<file path="src/rtl/sr_cmd_pulse_gen.sv">
// sr_cmd_pulse_gen: command front-end for a downstream SR flip-flop.
// Two raw asynchronous request levels (set_req, clr_req) are synchronized,
// debounced and edge-detected. Each edge becomes a pending command. A small
// IDLE/PULSE/HOLD FSM issues single-cycle, mutually exclusive s/r pulses
// with a guard gap after each one, so the flip-flop never sees s=r=1.
// Optional feature macro: SR_REDUNDANT_FILTER_EN. When it is defined, a
// command that would not change q_fb is discarded without a pulse.
// Bit index 0 of the per-input vectors is the set path, index 1 is clear.

module sr_cmd_pulse_gen #(
    parameter int DEB_CYCLES     = 4,
    parameter int HOLD_CYCLES    = 2,
    parameter int PRIORITY_RESET = 1
) (
    input  logic clk,
    input  logic rst_n,
    input  logic set_req,
    input  logic clr_req,
    input  logic q_fb,
    output logic s,
    output logic r,
    output logic busy,
    output logic conflict
);

    localparam int DEB_W  = $clog2(DEB_CYCLES + 1);
    localparam int HOLD_W = (HOLD_CYCLES > 1) ? $clog2(HOLD_CYCLES) : 1;
    // The counter flips the level on the edge where it would reach DEB_CYCLES.
    localparam logic [DEB_W-1:0]  DEB_LAST  = DEB_W'(DEB_CYCLES - 1);
    // Remaining hold cycles after the first HOLD cycle.
    localparam logic [HOLD_W-1:0] HOLD_LAST = HOLD_W'(HOLD_CYCLES - 1);
    localparam bit                HAS_HOLD  = (HOLD_CYCLES > 0);
    localparam bit                CLR_WINS  = (PRIORITY_RESET != 0);

    typedef enum logic [1:0] {
        ST_IDLE  = 2'd0,
        ST_PULSE = 2'd1,
        ST_HOLD  = 2'd2
    } state_e;

    // Synchronizer, debounce and edge-detect state.
    logic [1:0]       sync1_q, sync1_d;
    logic [1:0]       sync2_q, sync2_d;
    logic [1:0]       deb_q, deb_d;
    logic [1:0]       deb_prev_q, deb_prev_d;
    logic [DEB_W-1:0] cnt_q [2];
    logic [DEB_W-1:0] cnt_d [2];
    logic [1:0]       rise_s;

    // Command state.
    logic [1:0]        pend_q, pend_d;
    state_e            state_q, state_d;
    logic [HOLD_W-1:0] hold_cnt_q, hold_cnt_d;
    logic              s_q, s_d;
    logic              r_q, r_d;
    logic              busy_q, busy_d;
    logic              conflict_q, conflict_d;
    logic              win_set_s;
    logic              drop_s;

`ifndef SR_REDUNDANT_FILTER_EN
    logic unused_q_fb;
    assign unused_q_fb = q_fb;
`endif

    // Synchronize both requests and debounce each synced level.
    always_comb begin
        sync1_d    = {clr_req, set_req};
        sync2_d    = sync1_q;
        deb_d      = deb_q;
        deb_prev_d = deb_q;
        for (int i = 0; i < 2; i++) begin
            cnt_d[i] = {DEB_W{1'b0}};
            if (sync2_q[i] != deb_q[i]) begin
                if (cnt_q[i] == DEB_LAST) begin
                    deb_d[i] = ~deb_q[i];
                    cnt_d[i] = {DEB_W{1'b0}};
                end else begin
                    cnt_d[i] = cnt_q[i] + {{(DEB_W-1){1'b0}}, 1'b1};
                end
            end else begin
                cnt_d[i] = {DEB_W{1'b0}};
            end
        end
        // Debounced levels reset to 0, so a level already high at reset
        // release shows up here as a rising edge.
        rise_s = deb_q & ~deb_prev_q;
    end

    // Pending-flag bookkeeping, arbitration and pulse/hold sequencing.
    always_comb begin
        state_d    = state_q;
        hold_cnt_d = hold_cnt_q;
        pend_d     = pend_q | rise_s;
        s_d        = 1'b0;
        r_d        = 1'b0;
        conflict_d = 1'b0;
        win_set_s  = 1'b0;
        drop_s     = 1'b0;
        case (state_q)
            ST_IDLE: begin
                if (pend_q != 2'b00) begin
                    conflict_d = pend_q[0] & pend_q[1];
                    if (pend_q[0] & pend_q[1]) begin
                        win_set_s = ~CLR_WINS;
                    end else begin
                        win_set_s = pend_q[0];
                    end
                    // Every flag seen here is consumed: the winner is issued,
                    // a losing flag is dropped. Fresh edges survive.
                    pend_d = rise_s;
`ifdef SR_REDUNDANT_FILTER_EN
                    drop_s = win_set_s ? q_fb : ~q_fb;
`else
                    drop_s = 1'b0;
`endif
                    if (drop_s) begin
                        state_d = ST_IDLE;
                    end else begin
                        state_d = ST_PULSE;
                        s_d     = win_set_s;
                        r_d     = ~win_set_s;
                    end
                end else begin
                    state_d = ST_IDLE;
                end
            end
            ST_PULSE: begin
                if (HAS_HOLD) begin
                    state_d    = ST_HOLD;
                    hold_cnt_d = HOLD_LAST;
                end else begin
                    state_d = ST_IDLE;
                end
            end
            ST_HOLD: begin
                if (hold_cnt_q == {HOLD_W{1'b0}}) begin
                    state_d = ST_IDLE;
                end else begin
                    hold_cnt_d = hold_cnt_q - {{(HOLD_W-1){1'b0}}, 1'b1};
                end
            end
            default: begin
                state_d    = ST_IDLE;
                hold_cnt_d = {HOLD_W{1'b0}};
            end
        endcase
        busy_d = (state_d != ST_IDLE);
    end

    // All state registers; asynchronous reset clears everything at once.
    always_ff @(posedge clk or negedge rst_n) begin
        if (!rst_n) begin
            sync1_q    <= 2'b00;
            sync2_q    <= 2'b00;
            deb_q      <= 2'b00;
            deb_prev_q <= 2'b00;
            cnt_q[0]   <= {DEB_W{1'b0}};
            cnt_q[1]   <= {DEB_W{1'b0}};
            pend_q     <= 2'b00;
            state_q    <= ST_IDLE;
            hold_cnt_q <= {HOLD_W{1'b0}};
            s_q        <= 1'b0;
            r_q        <= 1'b0;
            busy_q     <= 1'b0;
            conflict_q <= 1'b0;
        end else begin
            sync1_q    <= sync1_d;
            sync2_q    <= sync2_d;
            deb_q      <= deb_d;
            deb_prev_q <= deb_prev_d;
            cnt_q[0]   <= cnt_d[0];
            cnt_q[1]   <= cnt_d[1];
            pend_q     <= pend_d;
            state_q    <= state_d;
            hold_cnt_q <= hold_cnt_d;
            s_q        <= s_d;
            r_q        <= r_d;
            busy_q     <= busy_d;
            conflict_q <= conflict_d;
        end
    end

    assign s        = s_q;
    assign r        = r_q;
    assign busy     = busy_q;
    assign conflict = conflict_q;

endmodule

</file>
<file path="config.mk">
export PLATFORM = ihp-sg13g2
export DESIGN_NAME = sr_cmd_pulse_gen
export DESIGN_NICKNAME = d
export VERILOG_FILES = /design/src/rtl/sr_cmd_pulse_gen.sv
export SDC_FILE = /design/constraint.sdc
export NUM_CORES = 1
export LEC_CHECK = 0
export ABC_AREA = 0
export BUFFER_PORTS_ARGS = -buffer_cell sg13g2_buf_4
export CAP_MARGIN = 20
export CELL_PAD_IN_SITES_DETAIL_PLACEMENT = 0
export CELL_PAD_IN_SITES_GLOBAL_PLACEMENT = 1
export CORE_AREA = 20 20 83 86
export CTS_BUF_LIST = sg13g2_buf_16
export CTS_CLUSTER_DIAMETER = 50
export DETAILED_ROUTE_END_ITERATION = 12
export DIE_AREA = 0 0 103 106
export GPL_TIMING_DRIVEN = 0
export PLACE_DENSITY = 0.76
export SLEW_MARGIN = 20
export SYNTH_ARGS = -nofsm -noshare
export SYNTH_HDL_FRONTEND = slang
export SYNTH_SLANG_ARGS = --single-unit
</file>
<file path="constraint.sdc">
create_clock -name clk -period 0.8 [get_ports clk]
set_input_delay 0.24 -clock clk [delete_from_list [all_inputs] [get_ports clk]]
set_output_delay 0.24 -clock clk [all_outputs]
set_load 0.03 [all_outputs]
</file>
==> Yosys cells after proc, flatten, opt, wreduce, memory -nomap -nowiden <==
Index checks and enable logic that the tools add are counted.
{ "op_classes": {"addsub": 3, "eq_ne": 6, "n_mux": 20, "bitwise": 7, "reduce_logical": 5} }
{ "ops": {"columns": ["cell", "n"], "rows": [
  ["$mux 3", 4],
  ["$mux 1", 11],
  ["$add 3x1->3 const B", 2],
  ["$eq 3x2->1 const B", 2],
  ["$mux 2", 3],
  ["$pmux 2 s3", 1],
  ["$reduce_and 2->1", 2],
  ["$reduce_bool 2->1", 2],
  ["$not 1->1", 3],
  ["$pmux 1 s3", 1],
  ["$and 2x2->2", 1],
  ["$eq 2x1->1 const B", 1],
  ["$eq 2x2->1 const B", 1],
  ["$logic_not 2->1", 1],
  ["$ne 1x1->1", 2],
  ["$not 2->2", 1],
  ["$or 2x2->2", 1],
  ["$and 1x1->1", 1],
  ["$sub 1x1->1 const B", 1]
]} }
{ "totals": {"reg_bits": 23, "inputBits": 5, "output_inout_bits": 4} }

==> Longest topological paths before layout <==
Gate-level depths: netlist of the first run.
{ "depth": {"depth_word": 7, "depth_mapped": 2} }

==> Least setup slack after synthesis of the first run <==
No wires, ideal clock.
{ "synth_path": {"path_kind": "register to register", "startpoint": "register state_q[0]", "endpoint": "register conflict_q, in the netlist conflict", "setup_ns": 0.118, "arrival_ns": 0.429, "t_required_ns": 0.682, "path_slack_ns": 0.253, "stages_incl_launch_ff": 3, "n_path_buf": 0, "synth_period_minus_slack_ns": 0.547, "path_cell_list": "dfrbpq_1 -> nor2_2 -> and3_1"} }
{ "synth_via": {"elab_chain_len": 2} }
{ "synth_lines": {"columns": ["item", "line", "source"], "rows": [
  ["start, declared", "52", "state_e state_q, state_d;"],
  ["start signal, assigned", "175", "state_q <= state_d;"],
  ["$logic_not 2->1", "100", "case (state_q)"],
  ["$mux 1", "100", null],
  ["named net conflict_d", "57", "logic conflict_q, conflict_d;"],
  ["end signal, assigned", "180", "conflict_q <= conflict_d;"],
  ["end, declared", "57", null]
]} }
The timed path passes the listed nets, and every way through them passes these cells.
A chain may end at the register's enable or synchronous reset.

==> results of run 1 <==
layout by cell type, fill, tap and decap left out:
| master | synthesis | final |
|---|---|---|
| xnor2_1 | 4 | 4 |
| buf_4 | 0 | 7 |
| inv_1 | 4 | 5 |
| nand2b_1 | 3 | 3 |
| mux2_1 | 2 | 2 |
| and2_1 | 3 | 3 |
| buf_1 | 0 | 4 |
| dfrbpq_1 | 23 | 23 |
| nor4_1 | 1 | 1 |
| nor2_1 | 7 | 7 |
| nor3_1 | 2 | 2 |
| o21ai_1 | 4 | 4 |
| buf_16 | 0 | 5 |
| nor2_2 | 1 | 1 |
| nor2b_1 | 1 | 1 |
| nand2_1 | 1 | 1 |
| and3_1 | 1 | 1 |
| nand3b_1 | 2 | 2 |
| a22oi_1 | 1 | 1 |
sequential cells by signal (all words and copies together), names as in the netlist:
name        cells
cnt_q           6
deb_prev_d      2
deb_prev_q      2
pend_q          2
state_q         2
sync1_q         2
sync2_q         2
busy            1
conflict        1
hold_cnt_q      1
r               1
s               1
worst paths after layout:
kind,start,endpoint,cells past startpoint
setup reg to reg,state_q[0],conflict,2
hold / removal,sync1_q[0],sync2_q[0],0
setup / recovery,rst_n,conflict,3
max in group clk,busy,busy,1
min in group asynchronous,rst_n,pend_q[0],2
hold reg to reg,sync1_q[0],sync2_q[0],0
synth_stat cells:
master / number / area, µm²
dfrbpq_1: 23 / 1130
nor2_1: 7 / 50.8
inv_1: 4 / 21.8
o21ai_1: 4 / 36.3
xnor2_1: 4 / 58.1
and2_1: 3 / 27.2
nand2b_1: 3 / 27.2
mux2_1: 2 / 36.3
nand3b_1: 2 / 25.4
nor3_1: 2 / 18.1
a22oi_1: 1 / 10.8
and3_1: 1 / 12.7
nand2_1: 1 / 7.26
nor2_2: 1 / 10.9
nor2b_1: 1 / 9.07
nor4_1: 1 / 10.9
final cells by class:
type	count	area (µm²)
Fill cell	203	1920
Sequential cell	23	1130
Multi-Input combinational cell	33	341
Clock buffer	5	227
Timing Repair Buffer	11	131
Inverter	4	21.8
Clock inverter	1	5.44
worst max-delay path: stages:
cell   delay [ns]
buf_4        0.06
buf_1        0.14
buf_1        0.24
logic make-up after synthesis:
group	count (synthesis)	synth area share (%)
multiplexers	2	2.44
AO/OA/AOI/OAI	5	3.16
AND/OR/NAND/NOR	22	13.4
flip-flops	23	75.6
XOR/XNOR	4	3.90
buffers and inverters	4	1.46
routing by layer:
metal | wire length (µm) | vias up | GRT usage (%)
Metal4 | 0 | 0 | 0
Metal2 | 853 | 189 | 6.25
Metal3 | 765 | 0 | 4.11
Metal5 | 0 | - | 0
Metal1 | - | 249 | -
power by group through the flow:
stage	clock network (W)	registers [W]	logic, W
finish	0.00123	0.00228	0.000536
global route	0.00129	0.00232	0.000609
CTS	0.00125	0.00228	0.000546
detailed placement	0	0.00229	0.000542
global placement	0	0.00227	0.000523
floorplan	0	0.00232	0.000300
through the flow:
stage	hold slack, ns	TNS (ns)	area, µm²	cells	worst slack (ns)
5_1_grt	0.189	0	1850	77	0.0180
2_1_floorplan	0.184	0	1490	60	0.253
4_1_cts	0.190	0	1850	77	0.0505
3_5_place_dp	0.187	-1.25	1620	71	-0.0811
3_3_place_gp	0.185	0	1590	67	0.207
6_report	0.191	0	1850	77	0.0643
==> results.py, run 1 <==
metrics = {
    "outcome": {
        "status": "finished clean",
    },
    "timing": {
        "hold_violations": 0,
        "final.setup_skew_ns": 0.000973,
        "max_slew_margin_pct": 91.0,
        "worst_slew_pin_slew_ns": 0.225,
        "post-route-period-util_pct": 92.0,
        "drv_fanout": 0,
        "rsz0062_at_grt": "no",
        "slew_violations": 0,
        "min_period_ns": 0.736,
        "fmax_ghz": 1.36,
        "setup_violations": 0,
    },
    "run": {
        "maxCapViolations": 0,
    },
    "floorplan": {
        "rows": 16,
        "die_area_um2": 10900,
        "io_pins": 9,
        "die_x_um": 103,
        "start_util_pct": 39.5,
        "die_height_um": 106,
        "tap_cells": 0,
        "core_um2": 3770,
    },
    "routing": {
        "firstDrtPassIters": 3,
        "via_count": 438,
        "final_antenna_net_count": 0,
        "avgViaCountPerCell": 5.69,
        "drc": 0,
        "drt_iter0_drc": 24,
        "wl_mm": 1.62,
        "wl_per_cell_um": 21.0,
    },
    "cells_and_area": {
        "diodes": 0,
        "finalCoreUtilization_pct": 49.1,
        "synthToLayoutAreaGrowth_pct": 24.4,
        "fin_nets": 83,
        "drive_gt1_share_pct": 16.9,
    },
    "cts": {
        "postCtsHoldBufs": 0,
        "path_clk_slew_ns": 0.02,
        "clock-root-buffer": "buf_16",
        "postCtsSetupBuffers": 0,
        "cts_buffers": 5,
        "clock_path_buffers": 2,
        "cts_num_sinks": 23,
        "clkLatencyLatePin_ns": 0.13,
        "cts_resized": 0,
        "h-tree-depth": 2,
        "tritoncts": "done",
    },
    "pwr": {
        "p_int_w": 0.00329,
        "clock_power_share_pct": 30.4,
        "powerDensity_nw_per_um2": 2180,
        "pwr-share-comb_pct": 13.3,
        "p_seq_share_pct": 56.3,
        "power_switching_w": 0.000756,
        "fin_total_pwr_w": 0.00404,
        "p_leak_nw": 136,
        "vdd_drop_max_mv": 5.97,
        "switching_share_pct": 18.7,
    },
    "worst_setup_path": {
        "critPathLaunchType": "input pin",
        "path_max_fanout": 8,
        "crit_path_end_kind": "asynchronous set/reset pin",
        "rrSetupSlack_ns": 0.17,
        "arrival_ns": 0.68,
        "worstSetupPathType": "input pin to asynchronous set/reset pin",
        "required_ns": 0.75,
    },
    "synthesis": {
        "syn-instance-count": 60,
        "syn_area_um2": 1490,
        "syn_area_per_cell_um2": 24.8,
        "synth_nets": 65,
        "seq_area_frac_synth_pct": 75.6,
        "synth_seq_cells": 23,
        "synth.distinct_cells": 16,
        "yosysWarnings": 1,
    },
    "global_routing": {
        "grt_max_degree": 9,
        "grt_pass1_vias": 465,
        "grt_overflow": 0,
        "grt_util_all_layers_pct": 2.51,
        "antenna_found_initial": 0,
        "grt_pass1_wl_mm": 2.84,
    },
    "place": {
        "place_congestion": 0.469,
        "hpwl_mm": 1.19,
        "numPortBuffers": 7,
    },
    "min_path": {
        "worstHoldPathType": "register to register",
    },
}
No activity file was read; power rests on OpenSTA's default activity.
==> inputs of run 2 (changes only) <==
--- a/config.mk
+++ b/config.mk
@@ -6,17 +6,16 @@
 export NUM_CORES = 1
 export LEC_CHECK = 0
 export ABC_AREA = 0
+export ABC_CLOCK_PERIOD_IN_PS = 800
 export BUFFER_PORTS_ARGS = -buffer_cell sg13g2_buf_4
 export CAP_MARGIN = 20
-export CELL_PAD_IN_SITES_DETAIL_PLACEMENT = 0
-export CELL_PAD_IN_SITES_GLOBAL_PLACEMENT = 1
 export CORE_AREA = 20 20 83 86
 export CTS_BUF_LIST = sg13g2_buf_16
 export CTS_CLUSTER_DIAMETER = 50
 export DETAILED_ROUTE_END_ITERATION = 12
 export DIE_AREA = 0 0 103 106
 export GPL_TIMING_DRIVEN = 0
-export PLACE_DENSITY = 0.76
+export PLACE_DENSITY = 0.67
 export SLEW_MARGIN = 20
 export SYNTH_ARGS = -nofsm -noshare
 export SYNTH_HDL_FRONTEND = slang
==> run 2 against run 1 <==
  * Final area is the same
  * Maximum frequency up 1.8%
  * Sequential power about the same
  * First-iteration DRC count is 29% higher
==> results.py, run 2 (synthesized netlist as in run 1, its figures left out) <==
metrics = {
    "routing": {
        "drc": 0,
        "final_antenna_net_count": 0,
        "wl_mm": 1.58,
        "firstDrtPassIters": 2,
        "avgViaCountPerCell": 5.61,
        "drt_iter0_drc": 31,
        "wl_per_cell_um": 20.5,
        "via_count": 432,
    },
    "floorplan": {
        "rows": 16,
        "start_util_pct": 39.5,
        "io_pins": 9,
        "die_height_um": 106,
        "tap_cells": 0,
        "core_um2": 3770,
        "die_x_um": 103,
        "die_area_um2": 10900,
    },
    "worst_setup_path": {
        "critPathLaunchType": "input pin",
        "arrival_ns": 0.67,
        "worstSetupPathType": "input pin to asynchronous set/reset pin",
        "rrSetupSlack_ns": 0.19,
        "crit_path_end_kind": "asynchronous set/reset pin",
        "cpMostUsedCell": "buf_1",
        "slowest_delay_ns": 0.24,
        "required_ns": 0.75,
        "worstPathCellList": "buf_4 > buf_1 > buf_1",
        "crit_slowest_cell": "buf_1",
        "path_max_fanout": 8,
    },
    "cells_and_area": {
        "fin_nets": 83,
        "largest_register": "cnt_q",
        "fill_cells": 196,
        "diodes": 0,
        "layout_common_cells": "dfrbpq_1, nor2_1, buf_4, inv_1, buf_16",
        "final_cell_area_um2": 1850,
        "largest_reg_flops": 6,
        "multiInputGateArea_um2": 341,
        "synthToLayoutAreaGrowth_pct": 24.4,
        "layout_commonest_cell": "dfrbpq_1",
        "drive_gt1_share_pct": 16.9,
        "seq_area_um2": 1130,
    },
    "global_routing": {
        "metal2_usage_pct": 5.75,
        "grt_use_metal4_pct": 0,
        "grt_pass1_vias": 456,
        "antenna_found_initial": 0,
        "grt_util_all_layers_pct": 2.43,
        "busiest_layer": "Metal2",
        "grtUsagemetal3_pct": 4.18,
        "grt_overflow": 0,
        "grt_max_degree": 9,
        "grt_pass1_wl_mm": 2.69,
    },
    "pwr": {
        "powerDensity_nw_per_um2": 2180,
        "p_leak_nw": 137,
        "vdd_drop_max_mv": 8.75,
    },
    "timing": {
        "post-route-period-util_pct": 90.4,
        "slew_violations": 0,
        "max_slew_margin_pct": 91.2,
        "drv_fanout": 0,
        "min_period_ns": 0.723,
        "fmax_ghz": 1.38,
        "timing.setup.tns_ns": 0,
        "setup_violations": 0,
        "hold_violations": 0,
        "worst_slew_pin_slew_ns": 0.221,
        "final.setup_skew_ns": 0.000216,
        "whs_ns": 0.190,
        "rsz0062_at_grt": "no",
    },
    "run": {
        "maxCapViolations": 0,
    },
    "outcome": {
        "status": "finished clean",
    },
    "cts": {
        "tritoncts": "done",
        "postCtsHoldBufs": 0,
        "cts_resized": 0,
        "postCtsSetupBuffers": 0,
        "clock-root-buffer": "buf_16",
        "cts_num_sinks": 23,
        "path_clk_slew_ns": 0.02,
        "cts_buffers": 5,
        "h-tree-depth": 2,
        "clkLatencyLatePin_ns": 0.13,
        "clock_path_buffers": 2,
    },
    "place": {
        "numPortBuffers": 7,
        "dpl-instance-area_um2": 1620,
        "place_congestion": 0.472,
        "hpwl_mm": 1.18,
    },
    "min_path": {
        "worstHoldPathType": "register to register",
    },
}
run 2: metal layers:
| layer | vias up | wire (µm) |
|---|---|---|
| Metal5 | - | 0 |
| Metal3 | 2 | 771 |
| Metal2 | 181 | 803 |
| Metal1 | 249 | - |
| Metal4 | 0 | 5 |
run 2: critical path: cells and delay by family:
family,cells,cell delay (ns)
buffers and inverters,3,0.43
run 2: power breakdown:
part | internal, W | switching (W)
Clock | 0.000912 | 0.000321
Sequential | 0.00209 | 0.000180
Combinational | 0.000281 | 0.000252
run 2: worst paths after layout:
| check | startpoint | endpoint | depth (start not counted) |
|---|---|---|---|
| min reg2reg | sync1_q[0] | sync2_q[0] | 0 |
| max in group clk | conflict | conflict | 1 |
| min in group asynchronous | rst_n | sync1_q[0] | 2 |
| max | rst_n | state_q[0] | 3 |
| max reg2reg | state_q[0] | conflict | 2 |
| min | sync1_q[0] | sync2_q[0] | 0 |
run 2: layout make-up:
class / count / share of cell area [%]
clock buffer: 5 / 12.2
clock inverter: 1 / 0.294
inverter: 4 / 1.18
multi-input combinational: 33 / 18.4
sequential: 23 / 60.8
timing repair buffer: 11 / 7.05
run 2: per-stage QoR:
step	power (W)	std cells	setup WS, ns	utilization [%]
floorplan	0.00262	60	0.253	-
global placement	0.00280	67	0.210	42.2
detailed placement	0.00283	71	-0.0802	42.9
CTS	0.00407	77	0.0546	49.1
global route	0.00420	77	0.0147	49.1
finish	0.00404	77	0.0772	49.1
==> inputs of run 3 (changes only) <==
--- a/config.mk
+++ b/config.mk
@@ -7,15 +7,15 @@
 export LEC_CHECK = 0
 export ABC_AREA = 0
 export ABC_CLOCK_PERIOD_IN_PS = 800
-export BUFFER_PORTS_ARGS = -buffer_cell sg13g2_buf_4
 export CAP_MARGIN = 20
-export CORE_AREA = 20 20 83 86
+export CORE_AREA = 18 18 81 84
 export CTS_BUF_LIST = sg13g2_buf_16
 export CTS_CLUSTER_DIAMETER = 50
 export DETAILED_ROUTE_END_ITERATION = 12
-export DIE_AREA = 0 0 103 106
+export DIE_AREA = 0 0 99 102
+export DONT_BUFFER_PORTS = 1
 export GPL_TIMING_DRIVEN = 0
-export PLACE_DENSITY = 0.67
+export PLACE_DENSITY = 0.64
 export SLEW_MARGIN = 20
 export SYNTH_ARGS = -nofsm -noshare
 export SYNTH_HDL_FRONTEND = slang
==> run 3 against run 2 <==
  * Sequential share of layout area grew 4.6 points
  * Sequential power grew 4%
  * Global-route usage up 0.16 points
  * Critical endpoint is now conflict
  * Largest cell class unchanged
==> results.py, run 3 (synthesized netlist as in run 1, its figures left out) <==
metrics = {
    "timing": {
        "drv_fanout": 0,
        "whs_ns": 0.136,
        "post-route-period-util_pct": 77.5,
        "min_period_ns": 0.620,
        "setup_violations": 0,
        "fmax_ghz": 1.61,
        "timing.setup.tns_ns": 0,
        "max_slew_margin_pct": 94.4,
        "final.setup_skew_ns": 0.000567,
        "worst_slew_pin_slew_ns": 0.140,
        "hold_violations": 0,
        "slew_violations": 0,
        "rsz0062_at_grt": "no",
    },
    "cells_and_area": {
        "layout_commonest_cell": "dfrbpq_1",
        "layout_common_cells": "dfrbpq_1, nor2_1, inv_1, buf_16",
        "largest_reg_flops": 6,
        "layoutNonFillerInstCount": 66,
        "drive_gt1_share_pct": 9.09,
        "fin_nets": 72,
        "largest_register": "cnt_q",
        "diodes": 0,
        "synthToLayoutAreaGrowth_pct": 15.6,
    },
    "worst_setup_path": {
        "arrival_ns": 0.38,
        "timing.rr.end": "conflict",
        "worstSetupPathType": "register to output pin",
        "rr_worst_depth": 2,
        "rrSetupSlack_ns": 0.20,
        "critPathLaunchType": "register",
        "path_max_fanout": 1,
        "required_ns": 0.56,
        "timing.rr.start": "state_q[1]",
        "crit_path_end_kind": "output pin",
    },
    "cts": {
        "path_clk_slew_ns": 0.02,
        "tritoncts": "done",
        "clock-root-buffer": "buf_16",
        "cts_buffers": 5,
        "clock_path_buffers": 2,
        "postCtsHoldBufs": 0,
        "postCtsSetupBuffers": 0,
        "cts_resized": 0,
        "clkLatencyLatePin_ns": 0.13,
        "cts_num_sinks": 23,
        "h-tree-depth": 2,
    },
    "global_routing": {
        "grt_util_all_layers_pct": 2.59,
        "grt_pass1_wl_mm": 2.65,
        "antenna_found_initial": 0,
        "grt_max_degree": 24,
        "grt_overflow": 0,
        "grt_pass1_vias": 444,
    },
    "floorplan": {
        "die_height_um": 102,
        "io_pins": 9,
        "rows": 17,
        "die_area_um2": 10100,
        "die_x_um": 99,
        "core_um2": 4010,
        "tap_cells": 0,
        "start_util_pct": 37.1,
    },
    "pwr": {
        "power_switching_w": 0.000728,
        "p_leak_nw": 156,
        "vdd_drop_max_mv": 9.70,
        "pwr-share-comb_pct": 8.6,
        "p_seq_share_pct": 59.8,
        "switching_share_pct": 18.5,
        "clock_power_share_pct": 31.6,
        "powerDensity_nw_per_um2": 2290,
        "fin_total_pwr_w": 0.00394,
        "p_int_w": 0.00321,
    },
    "routing": {
        "wl_metal2_um": 785,
        "wl_metal4_um": 0,
        "avgViaCountPerCell": 5.94,
        "final_antenna_net_count": 0,
        "drc": 0,
        "wl_per_cell_um": 22.7,
        "wl_mm": 1.50,
        "firstDrtPassIters": 3,
        "top_layer_used": "Metal3",
        "drt_iter0_drc": 18,
        "route.metal3.wl_um": 715,
        "via_count": 392,
    },
    "min_path": {
        "whs_path_depth": 0,
        "worstHoldPathType": "input pin to register",
        "min_from": "set_req",
        "holdPathEnd": "sync1_q[0]",
    },
    "place": {
        "placed_cells": 60,
        "place_congestion": 0.471,
        "hpwl_um": 972,
        "numPortBuffers": 0,
    },
    "outcome": {
        "status": "finished clean",
    },
    "run": {
        "maxCapViolations": 0,
    },
}
[run 3: cell count changes in the layout (fill, tap and decap cells not counted), sizes merged]
cell	delta
buf	-11
[run 3: power groups by stage]
stage | clock, W | combinational (W) | sequential [W]
finish | 0.00124 | 0.000339 | 0.00235
global route | 0.00132 | 0.000403 | 0.00240
CTS | 0.00127 | 0.000343 | 0.00236
detailed placement | 0 | 0.000341 | 0.00237
global placement | 0 | 0.000333 | 0.00235
floorplan | 0 | 0.000300 | 0.00232
[run 3: per-stage QoR]
stage | cell area (µm²) | setup slack (ns) | util, %
2_1_floorplan | 1490 | 0.253 | -
3_3_place_gp | 1490 | 0.208 | 37.1
3_5_place_dp | 1490 | 0.197 | 37.1
4_1_cts | 1720 | 0.168 | 42.9
5_1_grt | 1720 | 0.120 | 42.9
6_report | 1720 | 0.180 | 42.9
[run 3: layout make-up]
cell class                 count  area, µm²
clock buffer                   5        227
clock inverter                 1       5.44
fill                         230       2290
inverter                       4       21.8
multi-input combinational     33        341
sequential                    23       1130
[run 3: worst max-delay path by stage]
stage / depth (start not counted) / endpoint / slack, ns / start
detailed placement: 2 / cnt_q[5] / 0.20 / deb_prev_d[0]
CTS: 0 / conflict / 0.17 / conflict
finish: 0 / conflict / 0.18 / conflict
floorplan: 2 / conflict / 0.25 / state_q[0]
global placement: 2 / conflict / 0.21 / state_q[0]
global route: 2 / cnt_q[5] / 0.12 / deb_prev_d[0]
[run 3: per-layer routing]
layer	global-route usage, %	vias up
Metal4	0	0
Metal2	6.49	165
Metal3	4.09	0
Metal5	0	-
Metal1	-	227
